--- src/rtl/capture_integrator.sv ---
//------------------------------------------------------------------------------
// Module      : capture_integrator
// Description : Integrates ADC samples over capture region windows and queues
//               one {region, sum, count, trunc} result per window in a FWFT
//               FIFO. Optional squared-sum accumulator: CAPINT_SUMSQ_EN.
// Revision    : 1.0 - initial release
//------------------------------------------------------------------------------
`default_nettype none

module capture_integrator #(
    parameter int DATA_W     = 18,
    parameter int ACC_W      = 40,
    parameter int FIFO_DEPTH = 16
) (
    input  logic                 clk,
    input  logic                 rst,
    input  logic                 cap_ena,
    input  logic                 cap_start,
    input  logic [3:0]           cap_region,
    input  logic [15:0]          cap_region_size,
    input  logic                 adc_valid,
    input  logic [DATA_W-1:0]    adc_data,
    output logic                 out_valid,
    input  logic                 out_ready,
    output logic [3:0]           out_region,
    output logic [ACC_W-1:0]     out_sum,
    output logic [15:0]          out_count,
    output logic                 out_trunc,
`ifdef CAPINT_SUMSQ_EN
    output logic [2*DATA_W+15:0] out_sumsq,
`endif
    output logic                 busy,
    output logic [15:0]          ovf_cnt,
    output logic                 ena_err
);

    localparam logic [0:0] c_IDLE  = 1'b0;
    localparam logic [0:0] c_INTEG = 1'b1;
    localparam int c_AW     = $clog2(FIFO_DEPTH);
    localparam int c_BASE_W = 1 + 16 + ACC_W + 4;
`ifdef CAPINT_SUMSQ_EN
    localparam int c_SQ_W    = 2*DATA_W + 16;
    localparam int c_ENTRY_W = c_BASE_W + c_SQ_W;
`else
    localparam int c_ENTRY_W = c_BASE_W;
`endif
    localparam logic [c_AW:0] c_DEPTH = (c_AW+1)'(FIFO_DEPTH);

    logic [0:0]       r_state, w_state_nxt;
    logic [3:0]       r_region;
    logic [15:0]      r_size, r_win_cnt, r_cnt;
    logic [ACC_W-1:0] r_acc;
    logic             r_ena_err;
    logic [15:0]      r_ovf_cnt;

    logic             w_start, w_new_zero, w_load, w_accum;
    logic             w_old_push, w_old_trunc, w_zero_push, w_ena_fall;
    logic [15:0]      w_idx, w_cnt_sum;
    logic [ACC_W-1:0] w_sample, w_acc_sum;
    logic [c_BASE_W-1:0]  w_old_base, w_zero_base;
    logic [c_ENTRY_W-1:0] w_old_entry, w_zero_entry;

    assign w_start    = cap_start && cap_ena;
    assign w_new_zero = (cap_region_size == 16'd0);
    assign w_idx      = r_win_cnt + 16'd1;
    assign w_sample   = adc_valid ? {{(ACC_W-DATA_W){adc_data[DATA_W-1]}}, adc_data} : '0;
    assign w_acc_sum  = r_acc + w_sample;
    assign w_cnt_sum  = (r_cnt == 16'hFFFF) ? r_cnt : r_cnt + {15'd0, adc_valid};

    // A truncated result excludes the cap_start sample; it opens the next window.
    assign w_old_base  = w_old_trunc ? {1'b1, r_cnt, r_acc, r_region}
                                     : {1'b0, w_cnt_sum, w_acc_sum, r_region};
    assign w_zero_base = {1'b0, {15'd0, adc_valid}, w_sample, cap_region};

`ifdef CAPINT_SUMSQ_EN
    logic [c_SQ_W-1:0]     r_sq, w_sq, w_sq_sum;
    logic [2*DATA_W-1:0]   w_adc_x, w_prod;
    assign w_adc_x      = {{DATA_W{adc_data[DATA_W-1]}}, adc_data};
    assign w_prod       = w_adc_x * w_adc_x;
    assign w_sq         = adc_valid ? {16'd0, w_prod} : '0;
    assign w_sq_sum     = r_sq + w_sq;
    assign w_old_entry  = {(w_old_trunc ? r_sq : w_sq_sum), w_old_base};
    assign w_zero_entry = {w_sq, w_zero_base};
`else
    assign w_old_entry  = w_old_base;
    assign w_zero_entry = w_zero_base;
`endif

    always_comb begin
        w_state_nxt = r_state;
        w_load      = 1'b0;
        w_accum     = 1'b0;
        w_old_push  = 1'b0;
        w_old_trunc = 1'b0;
        w_zero_push = 1'b0;
        w_ena_fall  = 1'b0;
        case (r_state)
            c_IDLE: begin
                if (w_start) begin
                    if (w_new_zero) begin
                        w_zero_push = 1'b1;
                    end else begin
                        w_load      = 1'b1;
                        w_state_nxt = c_INTEG;
                    end
                end
            end
            c_INTEG: begin
                if (!cap_ena) begin
                    w_ena_fall  = 1'b1;
                    w_state_nxt = c_IDLE;
                end else begin
                    if (w_idx == r_size) begin
                        w_old_push  = 1'b1;
                        w_state_nxt = c_IDLE;
                    end else if (cap_start) begin
                        w_old_push  = 1'b1;
                        w_old_trunc = 1'b1;
                    end else begin
                        w_accum = 1'b1;
                    end
                    // A zero-size restart completes on this clock as a second push.
                    if (cap_start) begin
                        if (w_new_zero) begin
                            w_zero_push = 1'b1;
                            w_state_nxt = c_IDLE;
                        end else begin
                            w_load      = 1'b1;
                            w_state_nxt = c_INTEG;
                        end
                    end
                end
            end
            default: w_state_nxt = c_IDLE;
        endcase
    end

    always_ff @(posedge clk) begin
        if (rst) begin
            r_state   <= c_IDLE;
            r_region  <= 4'd0;
            r_size    <= 16'd0;
            r_win_cnt <= 16'd0;
            r_cnt     <= 16'd0;
            r_acc     <= '0;
            r_ena_err <= 1'b0;
`ifdef CAPINT_SUMSQ_EN
            r_sq      <= '0;
`endif
        end else begin
            r_state <= w_state_nxt;
            if (w_load) begin
                r_region  <= cap_region;
                r_size    <= cap_region_size;
                r_win_cnt <= 16'd0;
                r_acc     <= w_sample;
                r_cnt     <= {15'd0, adc_valid};
`ifdef CAPINT_SUMSQ_EN
                r_sq      <= w_sq;
`endif
            end else if (w_accum) begin
                r_win_cnt <= w_idx;
                r_acc     <= w_acc_sum;
                r_cnt     <= w_cnt_sum;
`ifdef CAPINT_SUMSQ_EN
                r_sq      <= w_sq_sum;
`endif
            end
            if (w_ena_fall) begin
                r_ena_err <= 1'b1;
            end
        end
    end

    // Result FIFO: up to two writes per clock, slot 0 always filled first.
    logic [c_ENTRY_W-1:0] r_mem [FIFO_DEPTH];
    logic [c_AW-1:0]      r_wr_ptr, r_rd_ptr;
    logic [c_AW:0]        r_fill, w_free;
    logic [c_ENTRY_W-1:0] w_slot0, w_head;
    logic                 w_req0, w_req1, w_acc0, w_acc1, w_pop, w_empty;
    logic [1:0]           w_n_req, w_n_acc, w_drops;
    logic [16:0]          w_ovf_sum;

    assign w_req0    = w_old_push || w_zero_push;
    assign w_req1    = w_old_push && w_zero_push;
    assign w_slot0   = w_old_push ? w_old_entry : w_zero_entry;
    assign w_empty   = (r_fill == '0);
    assign w_pop     = !w_empty && out_ready;
    assign w_free    = c_DEPTH - r_fill + (c_AW+1)'(w_pop);
    assign w_acc0    = w_req0 && (w_free != '0);
    assign w_acc1    = w_req1 && (w_free >= (c_AW+1)'(2));
    assign w_n_req   = {1'b0, w_req0} + {1'b0, w_req1};
    assign w_n_acc   = {1'b0, w_acc0} + {1'b0, w_acc1};
    assign w_drops   = w_n_req - w_n_acc;
    assign w_ovf_sum = {1'b0, r_ovf_cnt} + {15'd0, w_drops};

    always_ff @(posedge clk) begin
        if (w_acc0) begin
            r_mem[r_wr_ptr] <= w_slot0;
        end
        if (w_acc1) begin
            r_mem[r_wr_ptr + c_AW'(1)] <= w_zero_entry;
        end
    end

    always_ff @(posedge clk) begin
        if (rst) begin
            r_wr_ptr  <= '0;
            r_rd_ptr  <= '0;
            r_fill    <= '0;
            r_ovf_cnt <= 16'd0;
        end else begin
            r_wr_ptr  <= r_wr_ptr + c_AW'(w_n_acc);
            r_rd_ptr  <= r_rd_ptr + c_AW'(w_pop);
            r_fill    <= r_fill + (c_AW+1)'(w_n_acc) - (c_AW+1)'(w_pop);
            r_ovf_cnt <= w_ovf_sum[16] ? 16'hFFFF : w_ovf_sum[15:0];
        end
    end

    // Fields read as zero whenever nothing is presented.
    assign w_head     = w_empty ? '0 : r_mem[r_rd_ptr];
    assign out_valid  = !w_empty;
    assign out_region = w_head[3:0];
    assign out_sum    = w_head[ACC_W+3:4];
    assign out_count  = w_head[ACC_W+19:ACC_W+4];
    assign out_trunc  = w_head[ACC_W+20];
`ifdef CAPINT_SUMSQ_EN
    assign out_sumsq  = w_head[c_ENTRY_W-1:c_BASE_W];
`endif
    assign busy       = (r_state == c_INTEG);
    assign ovf_cnt    = r_ovf_cnt;
    assign ena_err    = r_ena_err;

endmodule

`default_nettype wire
--- config.mk ---
export PLATFORM = ihp-sg13g2
export DESIGN_NAME = capture_integrator
export DESIGN_NICKNAME = d
export VERILOG_FILES = /design/src/rtl/capture_integrator.sv
export SDC_FILE = /design/constraint.sdc
export NUM_CORES = 2
export LEC_CHECK = 0
export BUFFER_PORTS_ARGS = -buffer_cell sg13g2_buf_4
export CORE_UTILIZATION = 35
export DETAILED_ROUTE_END_ITERATION = 12
export RECOVER_POWER = 50
export SLEW_MARGIN = 20
export SYNTH_ARGS = -nofsm -noshare
export SYNTH_HDL_FRONTEND = slang
export SYNTH_SLANG_ARGS = --single-unit
--- constraint.sdc ---
create_clock -name clk -period 6.1 [get_ports clk]
set_clock_uncertainty 0.2 [all_clocks]
set_input_delay 1.22 -clock clk [delete_from_list [all_inputs] [get_ports clk]]
set_output_delay 1.22 -clock clk [all_outputs]
set_load 0.01 [all_outputs]
# After elaboration in Yosys (flattened, before gate mapping)
# Memories as Yosys holds them, arrays and structs flattened. A register that Yosys moved wholly into a read port is not among the register bits.
# Cells that the tools add are included.
[totals]
word_cells = 85
mem_count = 1
register_bits = 123
inputBits = 44
output_inout_bits = 80
mem_bits_rw = 976
[classes]
n_addsub = 14
mux = 42
n_bitwise = 1
reduce_logical = 12
eq_ne = 2
order_cmp = 1
[memory_table]
columns = ["memory", "depth", "width", "rd", "rd_clocked_by_memory_dff", "write_ports", "line", "rtl"]
rows = [
  ["r_mem", 16, 61, 1, 1, 2, "176", "logic [c_ENTRY_W-1:0] r_mem [FIFO_DEPTH];"],
]
[ops]
columns = ["op", "count"]
rows = [
  ["61-bit 2-to-1 mux", 3],
  ["40-bit 2-to-1 mux", 3],
  ["40-bit adder", 1],
  ["16-bit 2-to-1 mux", 2],
  ["1-bit 2-to-1 mux", 30],
  ["16-bit by 2-bit adder with 17-bit output", 1],
  ["16-bit by 1-bit adder with 16-bit output", 1],
  ["16-bit by 1-bit adder with 16-bit output (second input constant)", 1],
  ["16-bit == test", 1],
  ["16-bit == test (second input constant)", 1],
  ["16-bit logical NOT", 1],
  ["1-bit one-hot mux with 2 select lines", 3],
  ["5-bit by 1-bit adder with 5-bit output", 1],
  ["5-bit by 2-bit adder with 5-bit output", 1],
  ["5-bit by 2-bit greater-or-equal comparator with 1-bit output (second input constant)", 1],
  ["1-bit logical AND", 5],
  ["5-bit logical NOT", 1],
  ["5-bit nonzero test", 1],
  ["5-bit by 1-bit subtractor with 5-bit output", 1],
  ["5-bit subtractor (first input constant)", 1],
  ["1-bit by 1-bit adder with 2-bit output", 2],
  ["4-bit by 1-bit adder with 4-bit output", 1],
  ["4-bit by 1-bit adder with 4-bit output (second input constant)", 1],
  ["4-bit by 2-bit adder with 4-bit output", 1],
  ["other kinds (7)", 7],
]

# Logic depth before layout (Yosys ltp)
[logic_depth]
word_depth = 11
mapped_depth = 20

# Least setup slack after synthesis
# No wires, ideal clock.
[synth_path]
kind = "input -> register"
start = "input adc_data[1]"
end = "memory r_mem[3][43] in the netlist's numbering"
path_buffers = 8
required_time_ns = 5.776
cell_stages = 19
arrival_time_ns = 3.145
setup_slack_ns = 2.631
setup_time_ns = 0.124
path_cell_list = "buf_2 -> a22oi_1 -> buf_4 -> o21ai_1 -> buf_4 -> and4_1 -> a221oi_1 -> buf_4 -> or3_1 -> buf_4 -> a221oi_1 -> buf_4 -> nand3_1 -> o21ai_1 -> o21ai_1 -> a221oi_1 -> buf_4 -> buf_8 -> o21ai_1"
[synth_lines]
columns = ["item", "line", "rtl"]
rows = [
  ["start: declaration", "22", "input logic [DATA_W-1:0] adc_data,"],
  ["end: declaration", "176", ""],
]

==> metrics.cfg <==
[clocking]
clkLatencyLatePin_ns=0.46
root_buffer=buf_16
cts_tree=built
cts_buffers=187
cts_resized=0
htreeDepth=5
cts.sinks=1099
clkTransAtPathRegs_ns=0.03
cts_max_path_buffers=4
postCtsSetupRepairBufs=0
ctsHoldBuffers=0

[route]
totalWireLength_mm=278
first_iter_violations=3551
vias=52800
drc=0
routed_via_density=6.63
drtPass1Iterations=5
ant_nets=0
routedWlPerCell_um=35.0

[cells_and_area]
final_util=0.403
antenna_cells=0
multiInputGateArea_mm2=0.0493
design_area_mm2=0.129
fin_cells=7962
fillers=19500
layout-area-overhead-vs-synth_pct=14.1
seqCellArea_mm2=0.0538
drive_gt1_frac=0.0418
nNetsFinal=7995

[placement]
dp_cells=7762
gp_congestion=0.527
portBuffers=123
place_hpwl_mm=220
place_ws_ns=1.22
dpl_cell_area_mm2=0.120

[floorplan]
io_pins=124
die-area_mm2=0.363
fp.dieH_um=602
start_util=0.353
core_area_mm2=0.319
rows=149
die_width_um=602
tap_cells=0

[run_status]
violations=fanout limit
status=finished with violations

[global_route]
grt_max_degree=17
global_route.usage.metal4=0.00401
grt_overflow=0
grtUsagemetal3=0.165
grt-busiest-layer=Metal2
grt_pass1_wl_mm=410
grtUsagemetal2=0.218
first_global_vias=52600
grt_usage=0.0959
antenna_found_initial=0

[synth]
yosysUniqueCellTypes=38
synth_area_mm2=0.113
avgSynthCellArea_um2=17.1
syn_inst=6598
synth_comb_area_leader=compound AO/OA/AOI/OAI gates
ys_top_cells_by_area=dfrbpq_1, mux4_1, nand2_1
synth.largest_area_cell=dfrbpq_1
netlist.area_leader.share=0.478
yosys.area_share.simple=0.158
ys.warnings.count=1
synth_xor_area_frac=0.0113
ys_ff_latch=1099
synth.area.mux_share=0.106
synth-seq-area-share=0.478
synth_compound_area_frac=0.164

[setup_path]
required_ns=6.23
crit_fanout=8
critPathArrivalTime_ns=5.11
cp-start-kind=flip-flop
r2r_cells=14
critPathKind=flip-flop to flip-flop
end_kind=flip-flop

[sta]
tns_ns=0
setup_violations=0
setup_ws_ns=1.12
worstMarginPinSlew_ns=1.94
slew_headroom=0.227
drv_fanout=1
drv_slew=0
hold_viol_final=0
period_minus_slack_ns=4.98
max_clock_freq_ghz=0.201
fin_crit_sh=0.816
rsz0062_at_grt=no

[power]
ir_drop_mv=6.53
power_density_mw_per_mm2=148
p_leak_uw=12.6

[min_path]
min_path_type=flip-flop to flip-flop
whs_path_depth=2

[run]
drv_cap=0

-- where the power goes --
group	internal [uW]	switching (uW)	total [uW]
combinational	1040	996	2040
clock	4700	2390	7100
sequential	9890	61.0	9950
total	15600	3450	19100
-- Yosys cell counts (all sizes together) --
library cell and count:
a21o 94, a21oi 732, a221oi 91, a22oi 385, and2 75, and3 16
and4 12, buf 909, dfrbpq 1099, inv 106, mux2 15, mux4 305
nand2 1296, nand2b 82, nand3 112, nand3b 8, nand4 39, nor2 274
nor2b 93, nor3 119, nor4 42, o21ai 560, or2 32, or3 8
or4 5, tiehi 1, xnor2 60, xor2 28
-- registers in the layout, summed over array words and instances, names as in the netlist --
signal     flops
r_region       4
busy           1
r_size        16
r_wr_ptr       4
r_cnt         16
ovf_cnt       16
r_fill         5
r_acc         40
r_mem        976
ena_err        1
r_rd_ptr       4
r_win_cnt     16
-- worst max-delay path, stage by stage (launching register included) --
cell	delay, ns
dfrbpq_1	0.27
nand4_1	0.49
nor4_1	0.54
xnor2_1	0.19
a221oi_1	0.16
a21oi_1	0.32
a221oi_1	0.38
or2_1	0.19
buf_1	0.16
nor3_1	0.68
nor2_1	0.52
buf_1	0.25
buf_1	0.28
a221oi_1	0.19
inv_1	0.05
-- cell type report --
| class | count | share of cell area |
|---|---|---|
| sequential | 1099 | 0.419 |
| multi-input combinational | 4483 | 0.384 |
| clock buffer | 197 | 0.0695 |
| tie | 1099 | 0.0620 |
| timing repair buffer | 975 | 0.0615 |
| inverter | 106 | 0.00449 |
| clock inverter | 3 | 0.000155 |
-- through the flow --
stage                     hold slack (ns)  power, uW
final                              0.0766      19100
after global routing               0.0929      19500
after CTS                          0.0864      19100
after detailed placement           0.0784      12100
after global placement             0.0742      12000
after floorplan                    0.0656      11500
-- layout by cell type (no fill, tap or decap), drive strengths merged --
cell         instances
and2                75
a22oi              385
a21o                94
nand2             1296
a221oi              91
nor4                42
nor3               119
nand4               39
a21oi              732
nor2b               93
and3                16
or4                  5
nand3b               8
or3                  8
nand2b              82
mux4               305
nand3              112
inv                109
dfrbpq            1099
o21ai              560
xnor2               60
mux2                15
and4                12
xor2                28
dlygate4sd2         17
tiehi             1099
or2                 32
nor2               274
buf               1155
-- path summary, 6_finish.rpt --
kind / start / to / slack [ns]
setup / recovery: r_win_cnt[1] / r_mem[10][27] / 1.12
setup reg to reg: r_win_cnt[1] / r_mem[10][27] / 1.12
hold reg to reg: ena_err / ena_err / 0.08
hold / removal: ena_err / ena_err / 0.08
-- per-layer routing --
layer / wire [um] / part of all wire
Metal2: 133000 / 0.48
Metal3: 131000 / 0.47
Metal4: 13400 / 0.048
Metal5: 1220 / 0.0044
-- cell families after synthesis --
kind of cell | Yosys count
simple gates | 2213
compound gates | 1862
flops | 1099
buf+inv | 1015
mux | 320
xor+xnor | 88
other cells | 1
Note: power is estimated with default switching activity, not from simulation.
